File: src/rtl/wb_stage_skid_reg.sv
// MEM/WB boundary register with valid/ready handshake and a two-entry skid
// buffer. The main register drives the outputs directly; the skid register
// absorbs one overflow entry so in_ready can be a registered signal.
// Flush kills all held entries, and a saturating counter reports how many
// valid entries were killed.
module wb_stage_skid_reg #(
  parameter int DATA_W     = 32,
  parameter int NUM_CH     = 2,
  parameter int ADDR_W     = 5,
  parameter int SEL_W      = 1,
  parameter int ZERO_GUARD = 1,
  parameter int CNT_W      = 16
) (
  input  logic                     clk,
  input  logic                     reset,
  input  logic                     in_valid,
  output logic                     in_ready,
  input  logic [ADDR_W-1:0]        in_wb_addr,
  input  logic                     in_wb_en,
  input  logic [SEL_W-1:0]         in_wb_sel,
  input  logic [NUM_CH*DATA_W-1:0] in_data,
  input  logic                     flush,
  output logic                     out_valid,
  input  logic                     out_ready,
  output logic [ADDR_W-1:0]        out_wb_addr,
  output logic                     out_wb_en,
  output logic [SEL_W-1:0]         out_wb_sel,
  output logic [NUM_CH*DATA_W-1:0] out_data,
  output logic [CNT_W-1:0]         flush_cnt
);

  typedef struct packed {
    logic [ADDR_W-1:0]        addr;
    logic                     en;
    logic [SEL_W-1:0]         sel;
    logic [NUM_CH*DATA_W-1:0] data;
  } entry_t;

  typedef enum logic [1:0] {EMPTY, FULL, SKID} state_t;

  state_t           state, state_nxt;
  entry_t           main_q, skid_q, main_nxt, skid_nxt, in_ent;
  logic             ready_q, wb_en_q, wb_en_nxt;
  logic             in_fire, out_fire;
  logic [1:0]       killed;
  logic [CNT_W:0]   cnt_sum;
  logic [CNT_W-1:0] cnt_q, cnt_nxt;

  assign in_ent   = '{addr: in_wb_addr, en: in_wb_en, sel: in_wb_sel, data: in_data};
  assign in_fire  = in_valid & ready_q;
  assign out_fire = (state != EMPTY) & out_ready;

  // Next-state, payload steering and count of entries killed by a flush
  always_comb begin
    state_nxt = state;
    main_nxt  = main_q;
    skid_nxt  = skid_q;
    killed    = 2'd0;
    case (state)
      EMPTY: begin
        if (in_fire) begin
          state_nxt = FULL;
          main_nxt  = in_ent;
        end
      end
      FULL: begin
        killed = out_fire ? 2'd0 : 2'd1;
        if (in_fire && out_fire) begin
          main_nxt = in_ent;
        end else if (in_fire) begin
          state_nxt = SKID;
          skid_nxt  = in_ent;
        end else if (out_fire) begin
          state_nxt = EMPTY;
        end
      end
      SKID: begin
        killed = out_fire ? 2'd1 : 2'd2;
        if (out_fire) begin
          state_nxt = FULL;
          main_nxt  = skid_q;
        end
      end
      default: state_nxt = EMPTY;
    endcase
    // Flush wins: drop everything, leave payloads stale
    if (flush) begin
      state_nxt = EMPTY;
      main_nxt  = main_q;
      skid_nxt  = skid_q;
    end
  end

  // Saturating flush counter update
  always_comb begin
    cnt_sum = {1'b0, cnt_q} + (CNT_W+1)'(killed);
    cnt_nxt = cnt_q;
    if (flush) cnt_nxt = cnt_sum[CNT_W] ? '1 : cnt_sum[CNT_W-1:0];
  end

  // Write enable is precomputed from the next main entry so it leaves a flop
  always_comb begin
    wb_en_nxt = (state_nxt != EMPTY) & main_nxt.en &
                !((ZERO_GUARD != 0) && (main_nxt.addr == '0));
  end

  // Control state, registered ready, write enable and counter
  always_ff @(posedge clk or negedge reset) begin
    if (!reset) begin
      state   <= EMPTY;
      ready_q <= 1'b0;
      wb_en_q <= 1'b0;
      cnt_q   <= '0;
    end else begin
      state   <= state_nxt;
      ready_q <= (state_nxt != SKID);
      wb_en_q <= wb_en_nxt;
      cnt_q   <= cnt_nxt;
    end
  end

  // Payload registers; hold while stalled
  always_ff @(posedge clk or negedge reset) begin
    if (!reset) begin
      main_q <= '0;
      skid_q <= '0;
    end else begin
      main_q <= main_nxt;
      skid_q <= skid_nxt;
    end
  end

  assign in_ready    = ready_q;
  assign out_valid   = (state != EMPTY);
  assign out_wb_addr = main_q.addr;
  assign out_wb_en   = wb_en_q;
  assign out_wb_sel  = main_q.sel;
  assign out_data    = main_q.data;
  assign flush_cnt   = cnt_q;

endmodule

File: config.mk
export PLATFORM = asap7
export DESIGN_NAME = wb_stage_skid_reg
export DESIGN_NICKNAME = d
export VERILOG_FILES = /design/src/rtl/wb_stage_skid_reg.sv
export SDC_FILE = /design/constraint.sdc
export NUM_CORES = 1
export LEC_CHECK = 0
export ABC_CLOCK_PERIOD_IN_PS = 400
export BUFFER_PORTS_ARGS = -buffer_cell BUFx2_ASAP7_75t_R
export CORE_ASPECT_RATIO = 1.25
export CORE_MARGIN = 2
export CORE_UTILIZATION = 35
export CORNER = BC
export DETAILED_ROUTE_END_ITERATION = 8
export PLACE_DENSITY = 0.6
export RECOVER_POWER = 100
export SETUP_SLACK_MARGIN = 15.0
export SYNTH_ARGS = -nofsm -noshare
export SYNTH_HDL_FRONTEND = slang
export SYNTH_SLANG_ARGS = --single-unit
export TNS_END_PERCENT = 5
File: constraint.sdc
# times in ps, capacitances in fF
create_clock -name clk -period 400 [get_ports clk]
set_input_delay 40 -clock clk [delete_from_list [all_inputs] [get_ports clk]]
set_output_delay 40 -clock clk [all_outputs]
set_load 2 [all_outputs]
# Word level (Yosys, flattened, before mapping)
# Index checks and enable logic that the tools add are counted.
[totals]
inputBits = 76
register_bits = 162
output_inout_bits = 89
word_cells = 50
[classes]
reduce_logical = 9
n_eq_ne = 6
n_bitwise = 6
n_mux = 16
addsub = 1
[ops]
columns = ["cell", "count"]
rows = [
  ["2-to-1 mux 71 bit", 4],
  ["case mux 71 bit (3 select lines)", 1],
  ["adder 16 x 2 -> 17 bit", 1],
  ["2-to-1 mux 16 bit", 1],
  ["2-to-1 mux 2 bit", 7],
  ["inequality test 2 bit (second input constant)", 4],
  ["case mux 2 bit (3 select lines)", 1],
  ["logical NOT 5 bit", 1],
  ["AND reduction 5 bit", 1],
  ["AND 1 bit", 4],
  ["case mux 2 bit (2 select lines)", 1],
  ["AND reduction 4 bit", 1],
  ["nonzero test 2 bit", 2],
  ["nonzero test 3 bit", 1],
  ["equality test 2 x 1 -> 1 bit (second input constant)", 1],
  ["equality test 2 bit (second input constant)", 1],
  ["logical NOT 2 bit", 1],
  ["inverter 1 bit", 2],
  ["logical AND 1 bit", 1],
  ["logical NOT 1 bit", 1],
  ["2-to-1 mux 1 bit", 1],
]

# Longest topological paths before layout
[depth]
depth_word = 10
depth_mapped = 12

# Least setup slack after synthesis
# Ideal clock, no wire load.
[synth_path]
path_type = "flip-flop to flip-flop"
startpoint = "register state[0]"
endpoint = "register cnt_q[10], in the netlist flush_cnt[10]"
required_time_ps = 385.4
n_path_buf = 3
arrival_ps = 288.1
setup_slack_ps = 97.3
stages_incl_launch_ff = 13
path_cell_list = "DFFASRHQNx1 > INVx1 > OR3x1 > AOI21x1 > FAx1 > OR5x1 > BUFx6f > OR3x1 > OR2x2 > BUFx6f > NOR2x2 > BUFx6f > OR2x2"
[synth_via]
elab_chain_cells = 6
word_cells_on_any_way = 9
[synth_lines]
columns = ["element", "line_no", "source"]
rows = [
  ["start: declaration", "41", "state_t state, state_nxt;"],
  ["start signal: assignment", "115", "state <= state_nxt;"],
  ["nonzero test 2 bit", "51", "assign out_fire = (state != EMPTY) & out_ready;"],
  ["AND 1 bit", "51", ""],
  ["2-to-1 mux 2 bit / 2-to-1 mux 1 bit (equally long branches)", "78, 67", ""],
  ["case mux 2 bit (2 select lines) (*)", "59", "case (state)"],
  ["adder 16 x 2 -> 17 bit (*)", "96", "cnt_sum = {1'b0, cnt_q} + (CNT_W+1)'(killed);"],
  ["2-to-1 mux 16 bit (*)", "98", "if (flush) cnt_nxt = cnt_sum[CNT_W] ? '1 : cnt_sum[CNT_W-1:0];"],
  ["end signal: assignment", "118", "cnt_q <= cnt_nxt;"],
  ["end: declaration", "47", "logic [CNT_W-1:0] cnt_q, cnt_nxt;"],
]
# Mark *: on every way between the ends. The rest lies on a longest branch, timed or not.
# A chain may end at the register's enable or synchronous reset.

# Final worst setup path
[layout_path]
startpoint = "register state[0]"
endpoint = "register cnt_q[5], in the netlist flush_cnt[5]"
# The elaborated chain is that of the path after synthesis.

==> flow_results.org <==
** Run status
- The run finished with clean final reports.

** Worst setup path
- Data arrives at the worst endpoint at 388 ps.
- In this run the critical register-to-register path is captured at flush_cnt[5].
- Category of the most critical setup path :: reg2reg
- Worst setup slack for register-to-register paths :: 62 ps
- Walking the worst path, the cells encountered are INVx1 -> OR3x1 -> AOI21x1 -> FAx1 -> OR5x1 -> OR3x1 -> OR2x2 -> NOR2x1 -> OR2x2.
- R2r worst-path depth :: 9
- The number of buffers and inverters on the critical path is 1.
- The largest single stage delay on the critical path is 58 ps.
- The slowest stage of the critical path belongs to the cell DFFASRHQNx1_ASAP7_75t_R.
- Critical register-to-register path startpoint :: state[0]
- Grouping stages by cell kind, the critical path spends the most delay in simple AND/OR/NAND/NOR gates.
- Of all nets on the critical path, the largest fanout is 12.
- At the worst endpoint, the required time is 450 ps.
- STA classifies the critical path endpoint as a flop.
- Startpoint class of the critical path :: flop

** STA
- Fin crit share :: 84.6%
- Max-slew violation count :: 0
- Counting I/O delays and the setup requirement, the final critical path takes 338 ps.
- For this run, the top clock speed supported by timing is 2960 MHz.
- For the pin with the worst max-slew slack, the measured transition is 269 ps.
- Number of failing hold endpoints at the final stage :: 0
- Summed over all failing endpoints, the final setup total negative slack is 0 ps.
- Between clock sinks in the finished design, the worst skew comes to 6.16 ps.
- Setup violations remaining at the end of the flow were counted as 0.
- Worst-case setup margin in the final layout :: 61.7 ps
- Slew Limit Headroom :: 16.0%
- Setup repair after global routing left no endpoint under its margin.

** Clock network
- Inserted Clock Buffers :: 17
- The H-tree generated during clock tree synthesis spans 4 levels.
- The clock drives 162 sinks.
- Insertion delay to the later sink of the worst-skew pair :: 66 ps
- PostCTS Resize Cnt :: 0
- Clock slew at the register clock pins of the worst setup and hold paths :: 15 ps
- TritonCTS built the clock tree.
- No sink is reached through more buffers than the 2 on the longest clock path.
- Clock root buffer master :: BUFx4_ASAP7_75t_R

** Global routing
- M2 is the most crowded layer.
- Entering global routing, the biggest net connects 69 pins.
- M3 layer usage reported by global route :: 13.3%
- Global routing M2 resource utilization :: 14.5%
- Tot GR Track Use :: 6.68%
- The number of global-route vias before repair was 7605.
- M4 usage :: 2.54%
- First-pass GRT wire length :: 4.17 mm
- Overflow after GRT :: 0

** Power and ir drop
- Net switching is 30.3% of the power.
- Internal Power :: 1440 uW
- Part of the power in the clock network :: 28.8%
- Worst VDD drop :: 3730 uV
- Net Sw Power :: 627 uW
- Of the total power, combinational logic draws 29.7%.
- Register share of total power :: 41.5%
- Leakage power :: 0.0624 uW
- Power per cell area :: 14400 mW/mm^2

** Final layout
- At the end of the flow, the number of nets in the layout was 1228.
- Register cell area after layout :: 61.4 um^2
- The post-route netlist has 37.7% of its cells at a drive strength greater than 1.
- Combined area of the multi-input logic cells :: 37.6 um^2
- Leaving out fill and tap cells, the most frequent cell in the layout is BUFx2_ASAP7_75t_R.
- Antenna diode count :: 0
- The library cells used most frequently in the layout, excluding fill and tap cells, are BUFx2_ASAP7_75t_R (281), INVx1_ASAP7_75t_R (167), DFFASRHQNx1_ASAP7_75t_R (162), TIEHIx1_ASAP7_75t_R (162), AO21x1_ASAP7_75t_R (83).
- Layout filler cell count :: 1659
- The area growth from synthesis to layout is 24.9%.

** Placed design
- Number of port buffers :: 164
- Routability-driven placement finished with a final weighted congestion of 0.536.
- Detailed Place HPWL :: 1.83 mm
- At the placement stage, the worst setup path has a slack of 80.2 ps.

** Route
- DRT Wirelength :: 2.74 mm
- Violation count after the first detailed-route iteration :: 351
- Across all layers, the routed design uses 8250 vias.
- Dividing the detail-routed wire length by the instance count gives 2.09 um.
- For this run, design rule violations remaining after detail routing come to 0.
- DRT Pass-1 Iters :: 4
- Once detail routing completed, the nets flagged for antenna violations numbered 0.
- Vias per Instance :: 6.29

** Min path
- In this run the worst hold path is classified as in2reg.
- Worst Hold Path Cells :: 3
- Startpoint of the lowest-slack hold path :: in_data[16]
- The path with the worst hold slack has its endpoint at skid_q[16].

** Synth
- Post-synthesis average cell area :: 0.143 um^2
- Of the synthesized area, sequential elements account for 53.2%.
- Counting flops with an async set or reset pin after synthesis yields a share of 100%.
- Warning count from the yosys run :: 1
- In the synthesized netlist the dominant register cell turns out to be DFFASRHQNx1_ASAP7_75t_R.
- Synthesis inferred 162 register bits.
- Post-Synthesis Cells :: 806
- After synthesis the cells add up to 115 um^2.
- In this run, distinct cell masters in the synthesized netlist total 29.

** Floorplan
- In this run the count of I/O pins placed on the die edge is 165.
- Starting density of the core :: 35.8%
- The initialized floorplan defines 74 standard-cell rows.
- Area enclosed by the die boundary :: 492 um^2
- The die is 24.3 um tall.
- The floorplan step defined a core boundary enclosing 323 um^2.
- Die W :: 20.2 um

** Run
- The tool flagged a number of max-cap violations equal to 0.
per-stage QoR:
step	power (uW)	std cells	hold slack, ps	instance area [um^2]	utilization, %
after floorplan	1350	967	23.1	122	-
after global placement	1470	1175	39.7	131	40.7
after detailed placement	1470	1175	39.2	131	40.7
after CTS	2090	1307	0.00365	144	44.7
after global routing	2150	1312	0.197	144	44.7
final	2070	1312	5.73	144	44.7
flip-flops by register name (all words and copies together) (netlist names):
| register | flops |
|---|---|
| main_q | 1 |
| out_wb_en | 1 |
| skid_q | 71 |
| flush_cnt | 16 |
| out_data | 64 |
| state | 2 |
| in_ready | 1 |
| out_wb_addr | 5 |
| out_wb_sel | 1 |
worst reg2reg max path: stages, from the launching register on:
cell	delay (ps)
DFFASRHQNx1_ASAP7_75t_R	58
INVx1_ASAP7_75t_R	20
OR3x1_ASAP7_75t_R	32
AOI21x1_ASAP7_75t_R	14
FAx1_ASAP7_75t_R	23
OR5x1_ASAP7_75t_R	56
OR3x1_ASAP7_75t_R	34
OR2x2_ASAP7_75t_R	28
NOR2x1_ASAP7_75t_R	32
OR2x2_ASAP7_75t_R	27
metal layers:
| metal | up-vias | wire [um] |
|---|---|---|
| M1 | 3087 | - |
| M2 | 4632 | 1050 |
| M3 | 434 | 1320 |
| M4 | 97 | 252 |
| M5 | 0 | 115 |
| M6 | 0 | 0 |
| M7 | - | 0 |
worst max-delay path by stage:
stage,slack (ps),cells past startpoint,endpoint,startpoint
finish,62,9,flush_cnt[5],state[0]
global route,50,9,flush_cnt[5],state[0]
CTS,77,9,flush_cnt[5],state[1]
detailed placement,80,9,flush_cnt[3],state[1]
global placement,84,9,flush_cnt[5],state[1]
floorplan,97,12,flush_cnt[10],state[0]
power by group through the flow:
stage | clock network (uW) | registers [uW] | logic (uW)
2_1_floorplan | 0 | 861 | 492
3_5_place_dp | 0 | 870 | 599
4_1_cts | 606 | 860 | 624
5_1_grt | 627 | 867 | 652
6_report | 596 | 859 | 616
3_3_place_gp | 0 | 870 | 595
synthesized netlist by cell type (2+ instances only):
library cell | instances | area, um^2
DFFASRHQNx1_ASAP7_75t_R | 162 | 61.4
AO32x1_ASAP7_75t_R | 6 | 0.700
AOI21x1_ASAP7_75t_R | 3 | 0.350
BUFx3_ASAP7_75t_R | 3 | 0.262
OA21x2_ASAP7_75t_R | 69 | 7.04
NAND2x1_ASAP7_75t_R | 7 | 0.612
OR3x1_ASAP7_75t_R | 12 | 1.05
NOR2x1_ASAP7_75t_R | 34 | 2.97
AO21x1_ASAP7_75t_R | 83 | 7.26
BUFx2_ASAP7_75t_R | 110 | 8.02
XNOR2x2_ASAP7_75t_R | 4 | 0.642
OR5x1_ASAP7_75t_R | 3 | 0.350
OAI21x1_ASAP7_75t_R | 5 | 0.583
OR4x1_ASAP7_75t_R | 2 | 0.204
BUFx6f_ASAP7_75t_R | 4 | 0.583
AND3x1_ASAP7_75t_R | 2 | 0.175
AO221x1_ASAP7_75t_R | 65 | 9.48
INVx1_ASAP7_75t_R | 167 | 7.30
AND2x2_ASAP7_75t_R | 42 | 3.67
OR2x2_ASAP7_75t_R | 8 | 0.700
AO22x1_ASAP7_75t_R | 6 | 0.787
AND4x1_ASAP7_75t_R | 2 | 0.204
cell families after synthesis:
kind of cell / count (synthesis) / share of synthesized area, %
buffers and inverters: 285 / 14.1
AOI/OAI and AO/OA: 239 / 23.0
DFF: 162 / 53.2
and+or+nand+nor: 113 / 8.74
xor gates and xnor gates: 5 / 0.707
adders and majority gates: 1 / 0.177
other: 1 / 0.0379
final cells by class:
class                   instances  area share [%]
inverters                     168            5.15
clock buffers                  27            3.56
tie cells                     162            4.91
well taps                     148            2.99
clock inverters                 5           0.435
multi-input cells             358            26.1
flip-flops and latches        162            42.6
repair buffers                282            14.3
timing repair:
| item | 4_1_cts | 5_1_grt |
|---|---|---|
| hold buffers | 100 | 5 |
| setup buffers | 0 | 0 |
| endpoints found under the hold margin | 110 | 6 |
No activity file was read; power rests on OpenSTA's default activity.
